[src/rtl/bus_timer_pkg.sv]
// Shared definitions for the memory-mapped timer: register word offsets,
// CTRL bit positions and the window base used by the Bridge decoder.
package timer_defs;

    localparam logic [31:0] TMR_BASE = 32'h4000_1000;

    // Word offsets (byte offset >> 2)
    localparam logic [2:0] TMR_CTRL     = 3'd0;
    localparam logic [2:0] TMR_PRESCALE = 3'd1;
    localparam logic [2:0] TMR_COUNT    = 3'd2;
    localparam logic [2:0] TMR_CMP      = 3'd3;
    localparam logic [2:0] TMR_STATUS   = 3'd4;

    localparam int EN_BIT = 0;
    localparam int AR_BIT = 1;
    localparam int IE_BIT = 2;

    typedef struct packed {
        logic        wr;
        logic [2:0]  idx;
        logic [31:0] data;
    } bus_req_t;

endpackage

[src/rtl/bus_timer_prescaler.sv]
// Prescaler for the bus timer: emits a one-cycle tick every PRESCALE+1
// enabled cycles and owns the prescale counter.
module timer_prescaler
    import timer_defs::*;
(
    input  logic        clk,
    input  logic        rst,
    input  logic        en,
    input  logic [31:0] prescale,
    input  logic        reload,
    output logic        tick
);

    logic [31:0] pcnt;

    // Tick compares against the pre-write PRESCALE; a concurrent PRESCALE
    // write still restarts the count from zero.
    assign tick = en && (pcnt == prescale);

    always_ff @(posedge clk) begin
        if (rst) begin
            pcnt <= 32'd0;
        end else if (reload || tick) begin
            pcnt <= 32'd0;
        end else if (en) begin
            pcnt <= pcnt + 32'd1;
        end
    end

endmodule

[src/rtl/bus_timer.sv]
// Memory-mapped timer responder: register file, 32-bit counter with
// compare/auto-reload, sticky MATCH flag and combinational read mux.
module bus_timer
    import timer_defs::*;
#(
    parameter logic [31:0] PRESCALE_RST = 32'd0,
    parameter logic [31:0] CMP_RST      = 32'hFFFF_FFFF
) (
    input  logic        clk_from_bridge,
    input  logic        rst_from_bridge,
    input  logic        sel_from_bridge,
    input  logic [4:0]  addr_from_bridge,
    input  logic        we_from_bridge,
    input  logic [31:0] wdata_from_bridge,
    output logic [31:0] rdata_to_bridge,
    output logic        irq_to_cpu
);

    logic [2:0]  ctrl;
    logic [31:0] prescale;
    logic [31:0] count;
    logic [31:0] cmp;
    logic        match;
    logic        tick;
    logic        hit;
    bus_req_t    req;
    logic        addr_unused;

    assign addr_unused = &addr_from_bridge[1:0];

    assign req.wr   = sel_from_bridge && we_from_bridge;
    assign req.idx  = addr_from_bridge[4:2];
    assign req.data = wdata_from_bridge;

    logic wr_ctrl, wr_prescale, wr_count, wr_cmp, wr_status;
    assign wr_ctrl     = req.wr && (req.idx == TMR_CTRL);
    assign wr_prescale = req.wr && (req.idx == TMR_PRESCALE);
    assign wr_count    = req.wr && (req.idx == TMR_COUNT);
    assign wr_cmp      = req.wr && (req.idx == TMR_CMP);
    assign wr_status   = req.wr && (req.idx == TMR_STATUS);

    timer_prescaler u_prescaler (
        .clk      (clk_from_bridge),
        .rst      (rst_from_bridge),
        .en       (ctrl[EN_BIT]),
        .prescale (prescale),
        .reload   (wr_prescale),
        .tick     (tick)
    );

    // Compare sees the pre-edge COUNT and CMP, so same-edge writes never
    // affect this cycle's match decision.
    assign hit = tick && (count == cmp);

    always_ff @(posedge clk_from_bridge) begin
        if (rst_from_bridge) begin
            ctrl     <= 3'd0;
            prescale <= PRESCALE_RST;
            count    <= 32'd0;
            cmp      <= CMP_RST;
            match    <= 1'b0;
        end else begin
            if (wr_ctrl)     ctrl     <= req.data[2:0];
            if (wr_prescale) prescale <= req.data;
            if (wr_cmp)      cmp      <= req.data;

            if (wr_count)
                count <= req.data;
            else if (hit && ctrl[AR_BIT])
                count <= 32'd0;
            else if (tick)
                count <= count + 32'd1;

            // Set beats a concurrent write-1-to-clear
            if (hit)
                match <= 1'b1;
            else if (wr_status && req.data[0])
                match <= 1'b0;
        end
    end

    always_comb begin
        rdata_to_bridge = 32'd0;
        if (sel_from_bridge) begin
            unique case (req.idx)
                TMR_CTRL:     rdata_to_bridge = {29'd0, ctrl};
                TMR_PRESCALE: rdata_to_bridge = prescale;
                TMR_COUNT:    rdata_to_bridge = count;
                TMR_CMP:      rdata_to_bridge = cmp;
                TMR_STATUS:   rdata_to_bridge = {31'd0, match};
                default:      rdata_to_bridge = 32'd0;
            endcase
        end
    end

    assign irq_to_cpu = match && ctrl[IE_BIT];

endmodule

[config.mk]
export PLATFORM = ihp-sg13g2
export DESIGN_NAME = bus_timer
export DESIGN_NICKNAME = d
export VERILOG_FILES = /design/src/rtl/bus_timer_pkg.sv /design/src/rtl/bus_timer_prescaler.sv /design/src/rtl/bus_timer.sv
export SDC_FILE = /design/constraint.sdc
export NUM_CORES = 1
export LEC_CHECK = 0
export BUFFER_PORTS_ARGS = -buffer_cell sg13g2_buf_4
export CAP_MARGIN = 10
export CORE_ASPECT_RATIO = 1.5
export CORE_MARGIN = 20
export CORE_UTILIZATION = 44
export CTS_CLUSTER_SIZE = 8
export DETAILED_ROUTE_END_ITERATION = 6
export GPL_TIMING_DRIVEN = 0
export PLACE_DENSITY = 0.74
export SYNTH_ARGS = -nofsm -noshare
export SYNTH_HDL_FRONTEND = slang
export SYNTH_SLANG_ARGS = --single-unit
export TNS_END_PERCENT = 5
[constraint.sdc]
create_clock -name clk_from_bridge -period 2.7 [get_ports clk_from_bridge]
set_input_delay 0.54 -clock clk_from_bridge [delete_from_list [all_inputs] [get_ports clk_from_bridge]]
set_output_delay 0.54 -clock clk_from_bridge [all_outputs]
set_load 0.01 [all_outputs]
==> summary.md, run 1 <==
| Metric | Value |
|---|---|
| Number of buffers created by CTS | ~50 |
| Die Ht | 263.0 um |
| Cts hold-fix bufs | 0 |
| Initial Util | 44.85% |
| Worst slack, placed | 28.92 ps |
| DRC violations left | 0 |
| Dpl cell area | 16920 um2 |
| Synth Register Bits | 132 |
| Post-DR vias/cell | roughly 6.3 |
| Netlist cell types | 32 |
| Hold Path Class | reg -> reg |
| Ys flop type | dfrbpq_1 |
| Die Wd | 188.7 um |
| CTS max path bufs | 3 |
| Post-Route Utilization | 56.77% |
| Flop2flop setup slack | roughly 220 ps |
| Placer congestion estimate | 0.5396 |
| Clock Latency Late Sink | 370 ps |
| Vias in the first global route | 7612 |
| WS Path Type | in -> out |
| First-pass GRT wire length | 56460 um |
| N_diodes | 0 |
| Per-cell routed wire length | 30.07 um |
| Setup_tns | 0 ps |
| Largest net degree at the start of global routing | 17 |
| Filler instances | 1776 |
| Critical Path Fanout Max | 8 |
| CP required | between 2000 and 2500 ps |
| Routed wire length | about 38000 um |
| Final setup fails | 0 |
| TAP cells | 0 |
| Post-CTS sizing | 0 |
| Tmin final | 2534 ps |
| Num Clock Sinks | about 130 |
| Clk slew on worst S/H paths | ~20 ps |
| Status | finished, violations left |
| Final Max Slew Viols | 0 |
| Pwr Density | roughly 300 nW/um2 |
| Via count | 8045 |
| Arrival @ worst endpoint | 1990 ps |
| Synth Area per Inst | 15.16 um2 |
| Leak pwr | 0.9852 uW |
| Detailed Route Iter0 Violations | 730 |
| Placed insts | 1217 |
| Tightest slew margin relative to the limit | around 85% |
| Final period util | 93.84% |
| Post-Layout Cell Count | 1270 |
| IO Pins | 74 |
| Clk Tree Root Cell | buf_8 |
| Fmax | 394.7 MHz |
| CP endpoint kind | output port |
| Yosys warning total | 1 |
| Total Nets Final | approximately 1300 |
| Initial antenna violation count | 0 |
| Post-route ant nets | 0 |
| CTS HTree Levels | 5 |
| Failing checks | max-fanout violations |
| Clock Skews | 7.590 ps |
| Area added between synthesis and finish | 26.59% |
| Postcts setup bufs | 0 |
| Post-Syn Area | 14580 um2 |
| Share of post-route cells with drive strength above 1 | 10.63% |
| Total Routing Usage GR | about 10% |
| Overflow after GRT | 0 |
| # port buffers | between 60 and 70 |
| CP Launch Type | input pin |
| Dpl hpwl | roughly 31000 um |
| Die area | slightly below 50000 um2 |
| Final setup margin | about 170 ps |
| Max-fanout violation count | 1 |
| Peak VDD IR | ~21 mV |
| Post-Synthesis Cells | 962 |
| Slew @ Worst Pin | about 380 ps |
| RSZ-0062 raised after global routing | false |
| Max-cap violations | 0 |
| Sequential area share after synthesis | between 40% and 50% |
| Post-route cell area | 18460 um2 |
| Core Area | 32520 um2 |
| # rows | 58 |
| CTS tree | built |
| Endpoints failing hold | 0 |
| TritonRoute pass-1 iters | 5 |
[registers in the layout (all words and copies together), names as in the netlist]
signal / cells
cmp: 32
count: 32
prescale: 32
u_prescaler.pcnt: 32
ctrl: 3
match: 1
[final cells by class]
class	instances	area, um2	area share, %
flip-flops and latches	132	6467	35.03
tie cells	132	958.0	5.189
clock buffers	49	1504	8.147
plain buffers	98	763.9	4.138
inverters	16	87.09	0.4717
repair buffers	124	1390	7.528
clock inverters	4	21.77	0.1179
multi-input cells	715	7270	39.38
[cells in the mapped netlist, drive strengths merged, types with 2 or more instances]
| cell type | instances | area, um2 |
|---|---|---|
| xor2 | 52 | 754.8 |
| nand2b | 5 | 45.36 |
| and4 | 4 | 58.06 |
| o21ai | 82 | 743.9 |
| a221oi | 6 | 87.09 |
| and2 | 14 | 127.0 |
| or2 | 3 | 27.22 |
| a21o | 3 | 38.10 |
| xnor2 | 54 | 783.8 |
| nor2b | 17 | 154.2 |
| and3 | 9 | 114.3 |
| a21oi | 53 | 480.8 |
| or4 | 2 | 29.03 |
| nor2 | 93 | 678.6 |
| nor3 | 15 | 136.1 |
| mux4 | 2 | 76.20 |
| nand3 | 56 | 508.0 |
| buf | 98 | 763.9 |
| nand4 | 25 | 272.2 |
| mux2 | 30 | 544.3 |
| nand2 | 136 | 987.0 |
| inv | 16 | 87.09 |
| nor4 | 16 | 196.0 |
| a22oi | 36 | 390.5 |
| dfrbpq | 132 | 6467 |
[cell families (layout without fill, tap and decap cells)]
family | count (synthesis) | after routing | share of synthesized area [%]
simple gates | 397 | 397 | 23.03
compound gates | 180 | 180 | 11.94
buf+inv | 114 | 291 | 5.835
flops | 132 | 132 | 44.34
xor+xnor | 106 | 106 | 10.55
other cells | 1 | 132 | 0.04977
mux | 32 | 32 | 4.255
[power breakdown]
group	internal, uW	total, uW	switching [uW]
clock network	1760	2500	745
logic	119	310	192
registers	2630	2650	18.7
[worst max-delay path: stages]
cell	delay, ps
buf_2	100
inv_1	80
buf_1	150
nor2_1	160
buf_1	140
buf_2	150
buf_1	150
buf_2	170
a22oi_1	100
nor2_1	110
buf_4	130
[cells in the final DEF, fill, tap and decap left out, types with 17 or more instances in the layout]
cell type	n
a21oi_1	53
a22oi_1	36
buf_1	140
buf_4	67
buf_8	35
dfrbpq_1	132
inv_1	20
mux2_1	30
nand2_1	136
nand3_1	56
nand4_1	25
nor2_1	92
nor2b_1	17
o21ai_1	82
tiehi	132
xnor2_1	54
xor2_1	52
[routing by layer]
layer | routed length (um) | global-route usage [%]
Metal4 | 5050 | 2.712
Metal5 | 27 | 0
Metal3 | 13370 | 12.66
Metal2 | 19740 | 28.01
[metrics by stage]
step	hold slack, ps	total power, uW
final	330.3	5460
after global routing	335.5	5591
after CTS	330.8	5458
after detailed placement	324.0	2965
after global placement	307.7	2946
after floorplan	289.6	2827
[path summary, 6_finish.rpt]
path,startpoint,to,cells after the start
max,addr_from_bridge[3],rdata_to_bridge[22],11
min,prescale[4]$_SDFFE_PP0P_,prescale[4]$_SDFFE_PP0P_,2
max reg2reg,count[0]$_SDFFE_PP0P_,count[26]$_SDFFE_PP0P_,13
min reg2reg,prescale[4]$_SDFFE_PP0P_,prescale[4]$_SDFFE_PP0P_,2
Power figures use the tool's default switching activity.
==> run 2: changes to the inputs <==
- ABC_AREA: default -> 1
==> summary.md, run 2 <==
| Metric | Value |
|---|---|
| Status | finished, violations left (unchanged) |
| Failing checks | max-fanout violations (unchanged) |
| Crit-path most repeated cell | nor3_2 |
| Per-cell routed wire length | 30.34 um (was 30.07 um) |
| Dpl hpwl | 34560 um (was 30990 um) |
| Psw | 937.8 uW (was 954.7 uW) |
| Share of post-route cells with drive strength above 1 | 11.10% (was 10.63%) |
| Cts hold-fix bufs | 0 (unchanged) |
| Clock Latency Late Sink | 370 ps (about the same) |
| DRC violations left | 0 (unchanged) |
| Post-synthesis compound-gate area fraction | 19.79% (was 11.94%) |
| Clk slew on worst S/H paths | 30 ps (was 20 ps) |
| Synth Area per Inst | 13.58 um2 (was 15.16 um2) |
| Max-fanout violation count | 1 (unchanged) |
| Tmin final | 2629 ps (was 2534 ps) |
| Total Nets Final | 1462 (was 1309) |
| CP delay by family, top | simple AND/OR/NAND/NOR gates (was buffers and inverters) |
| CTS HTree Levels | 5 (unchanged) |
| Simple-Gate Fraction of Synth Area | 22.32% (was 23.03%) |
| Hold slack | 306.4 ps (was 330.3 ps) |
| Final period util | 97.38% (was 93.84%) |
| Initial Util | 44.80% (was 44.85%) |
| Netlist cell types | 30 (was 32) |
| Fmax | 380.3 MHz (was 394.7 MHz) |
| Area added between synthesis and finish | 29.50% (was 26.59%) |
| Synth area leader | dfrbpq_1 (unchanged) |
| Clock group share of total power | 46.2% (was 45.8%) |
| Peak VDD IR | 6.930 mV (was 20.60 mV) |
| Most frequent cells after synthesis | inv_1, a21oi_1, dfrbpq_1 (was nand2_1, dfrbpq_1, nor2_1) |
| RSZ-0062 raised after global routing | true (was false) |
| CP Buf/Inv Count | 2 (was 8) |
| Synth Register Bits | 132 (unchanged) |
| Flop2flop setup slack | 70 ps (was 220 ps) |
| CP Launch Type | flop (was input pin) |
| Synth top area share | 44.54% (was 44.34%) |
| Worst path depth | 17 (was 11) |
| Via count | 9297 (was 8045) |
| Yosys warning total | 1 (unchanged) |
| Vias in the first global route | 8363 (was 7612) |
| Hold Path Class | reg -> reg (unchanged) |
| Final setup margin | 70.69 ps (was 166.3 ps) |
| Metal3 Wirelength | 14720 um (was 13370 um) |
| Sequential area share after synthesis | 44.54% (was 44.34%) |
| Worst reg2reg startpoint | count[1]$_SDFFE_PP0P_ (was count[0]$_SDFFE_PP0P_) |
| Internal Power | 4474 uW (was 4504 uW) |
| Initial antenna violation count | 0 (unchanged) |
| Most frequent cells in the layout | inv_1, buf_1, a21oi_1 (was buf_1, nand2_1, dfrbpq_1, tiehi, nor2_1) |
| Post-Route Utilization | 58.02% (was 56.77%) |
| Final setup fails | 0 (unchanged) |
| Filler instances | 1811 (was 1776) |
| Mux contribution to synthesized area | 0% (was 4.255%) |
| Register area | 6477 um2 (was 6467 um2) |
| Post-DR vias/cell | 6.533 (was 6.335) |
| Max-cap violations | 0 (unchanged) |
| WS Path Type | reg -> reg (was in -> out) |
| Critical Path Fanout Max | 5 (was 8) |
| Placer congestion estimate | 0.6014 (was 0.5396) |
| Core Area | 32410 um2 (was 32520 um2) |
| Ys flop type | dfrbpq_1 (unchanged) |
| Reg power frac | 48.8% (was 48.5%) |
| Tightest slew margin relative to the limit | 80.91% (was 84.95%) |
| Top cells by area, synth | dfrbpq_1, a21oi_1, inv_1, a22oi_1, nand2_1 (was dfrbpq_1, nand2_1, xnor2_1, xor2_1, o21ai_1) |
| Leak pwr | 0.9501 uW (was 0.9852 uW) |
| CTS tree | built (unchanged) |
| Routed wire length | 43170 um (was 38190 um) |
| Die Wd | 188.3 um (was 188.7 um) |
| Tot Pwr | 5412 uW (was 5460 uW) |
| CP Launch Point | count[1]$_SDFFE_PP0P_ (was addr_from_bridge[3]) |
| Reg2reg end | count[31]$_SDFFE_PP0P_ (was count[26]$_SDFFE_PP0P_) |
| Worst slack, placed | -238.8 ps (was 28.92 ps) |
| # rows | 58 (unchanged) |
| IO Pins | 74 (unchanged) |
| Post-route ant nets | 0 (unchanged) |
| Wire length on Metal2 | 20730 um (was 19740 um) |
| CP Cell Sequence | nand2_2 > nor3_2 > nand4_1 > nor3_2 > nand4_1 > buf_4 > nor3_2 > nand4_1 > nor3_2 > nand3_1 > nor3_2 > nand3_1 > nor3_2 > buf_1 > nand3_1 > nand3_1 > a21oi_1 (was buf_2 > inv_1 > buf_1 > nor2_1 > buf_1 > buf_2 > buf_1 > buf_2 > a22oi_1 > nor2_1 > buf_4) |
| TritonRoute pass-1 iters | 5 (unchanged) |
| Largest family of logic cells by synthesized area | simple AND/OR/NAND/NOR gates (unchanged) |
| First-pass GRT wire length | 62680 um (was 56460 um) |
| Multi-input gate area | 6673 um2 (was 7270 um2) |
| Post-Synthesis Cells | 1069 (was 962) |
| CTS max path bufs | 3 (unchanged) |
| Die area | 49430 um2 (was 49610 um2) |
| R2r worst-path depth | 17 (was 13) |
| Wire length on Metal4 | 7699 um (was 5050 um) |
| Count leader, synth | inv_1 (was nand2_1) |
| TAP cells | 0 (unchanged) |
| CP endpoint | count[31]$_SDFFE_PP0P_ (was rdata_to_bridge[22]) |
| Sw Ratio | 17.33% (was 17.49%) |
| Detailed Route Iter0 Violations | 864 (was 730) |
| Endpoints failing hold | 0 (unchanged) |
| Xor/xnor share of the synthesized area | 3.599% (was 10.55%) |
| Total Routing Usage GR | 11.59% (was 10.29%) |
| Arrival @ worst endpoint | 2870 ps (was 1990 ps) |
| Largest net degree at the start of global routing | 17 (unchanged) |
| Number of buffers created by CTS | 49 (unchanged) |
| Num Clock Sinks | 132 (unchanged) |
| Crit-path slowest cell | dfrbpq_2 (was buf_2) |
| # port buffers | 70 (was 67) |
| Final Max Slew Viols | 0 (unchanged) |
| Logic pwr share | 5.0% (was 5.7%) |
| Overflow after GRT | 0 (unchanged) |
| Critical Path Max Stage Delay | 220 ps (was 170 ps) |
| Clock Skews | 9.681 ps (was 7.590 ps) |
| CP required | 2940 ps (was 2160 ps) |
| Clk Tree Root Cell | buf_8 (unchanged) |
| Die Ht | 262.5 um (was 263.0 um) |
| CP endpoint kind | flop (was output port) |
| N_diodes | 0 (unchanged) |
| Slew @ Worst Pin | 478.7 ps (was 377.3 ps) |
| Most common cell after layout, fill and taps aside | inv_1 (was buf_1) |
| Post-Syn Area | 14520 um2 (was 14580 um2) |
| Pwr Density | 287.8 nW/um2 (was 295.8 nW/um2) |
==> run 2: cells by family after synthesis <==
family | after synthesis
AOI/OAI and AO/OA | 298
xor gates and xnor gates | 36
buffers and inverters | 233
DFF | 132
other | 1
and+or+nand+nor | 369
==> run 2: area by class of cell <==
cell class | count | share of cell area, %
plain buffers | 65 | 2.528
clock buffers | 49 | 7.999
clock inverters | 4 | 0.1158
inverters | 166 | 4.824
multi-input cells | 703 | 35.49
flip-flops and latches | 132 | 34.45
tie cells | 132 | 5.095
repair buffers | 172 | 9.504
==> run 2: worst reg2reg max path, stage delays in order (launching register included) <==
cell      delay, ps
dfrbpq_2        220
nand2_2          90
nor3_2          120
nand4_1         180
nor3_2          150
nand4_1         120
buf_4           120
nor3_2          150
nand4_1         180
nor3_2          160
nand3_1         150
nor3_2          200
nand3_1         170
nor3_2          160
buf_1           110
nand3_1          90
nand3_1          70
a21oi_1          70
==> run 2: per-layer routing <==
metal | track usage, % | part of all wire [%]
Metal2 | 31.88 | 48
Metal3 | 13.55 | 34
Metal4 | 3.587 | 18
Metal5 | 0 | 0.035
==> run 2: how the worst min path moves through the flow <==
stage | start | to | cells past startpoint
after global placement | u_prescaler.pcnt[26]$_SDFFE_PP0P_ | u_prescaler.pcnt[26]$_SDFFE_PP0P_ | 2
after floorplan | ctrl[2]$_SDFFE_PP0P_ | ctrl[2]$_SDFFE_PP0P_ | 2
final | u_prescaler.pcnt[26]$_SDFFE_PP0P_ | u_prescaler.pcnt[26]$_SDFFE_PP0P_ | 2
after detailed placement | u_prescaler.pcnt[26]$_SDFFE_PP0P_ | u_prescaler.pcnt[26]$_SDFFE_PP0P_ | 2
after CTS | u_prescaler.pcnt[26]$_SDFFE_PP0P_ | u_prescaler.pcnt[26]$_SDFFE_PP0P_ | 2
after global routing | wdata_from_bridge[8] | prescale[8]$_SDFFE_PP0P_ | 3
==> run 2: repair_timing <==
| action | CTS | global route |
|---|---|---|
| pin swaps | 16 | 28 |
| setup buffers | 39 | 19 |
| setup endpoints to repair | 11 | 24 |
| gates resized for setup | 1 | 20 |
==> run 2: power by group through the flow <==
| stage | combinational [uW] | clock [uW] | sequential [uW] |
|---|---|---|---|
| 2_1_floorplan | 135 | 0 | 2650 |
| 3_3_place_gp | 247 | 0 | 2660 |
| 3_5_place_dp | 262 | 0 | 2660 |
| 4_1_cts | 264 | 2500 | 2640 |
| 5_1_grt | 296 | 2600 | 2640 |
| 6_report | 273 | 2500 | 2640 |
==> run 2: through the flow <==
stage / cell area [um2] / std cells / TNS (ps)
after floorplan: 15470 / 1200 / 0
after global placement: 16490 / 1270 / -998.4
after detailed placement: 16830 / 1317 / -1727
after CTS: 18650 / 1409 / -12.93
after global routing: 18800 / 1423 / -1151
final: 18800 / 1423 / 0
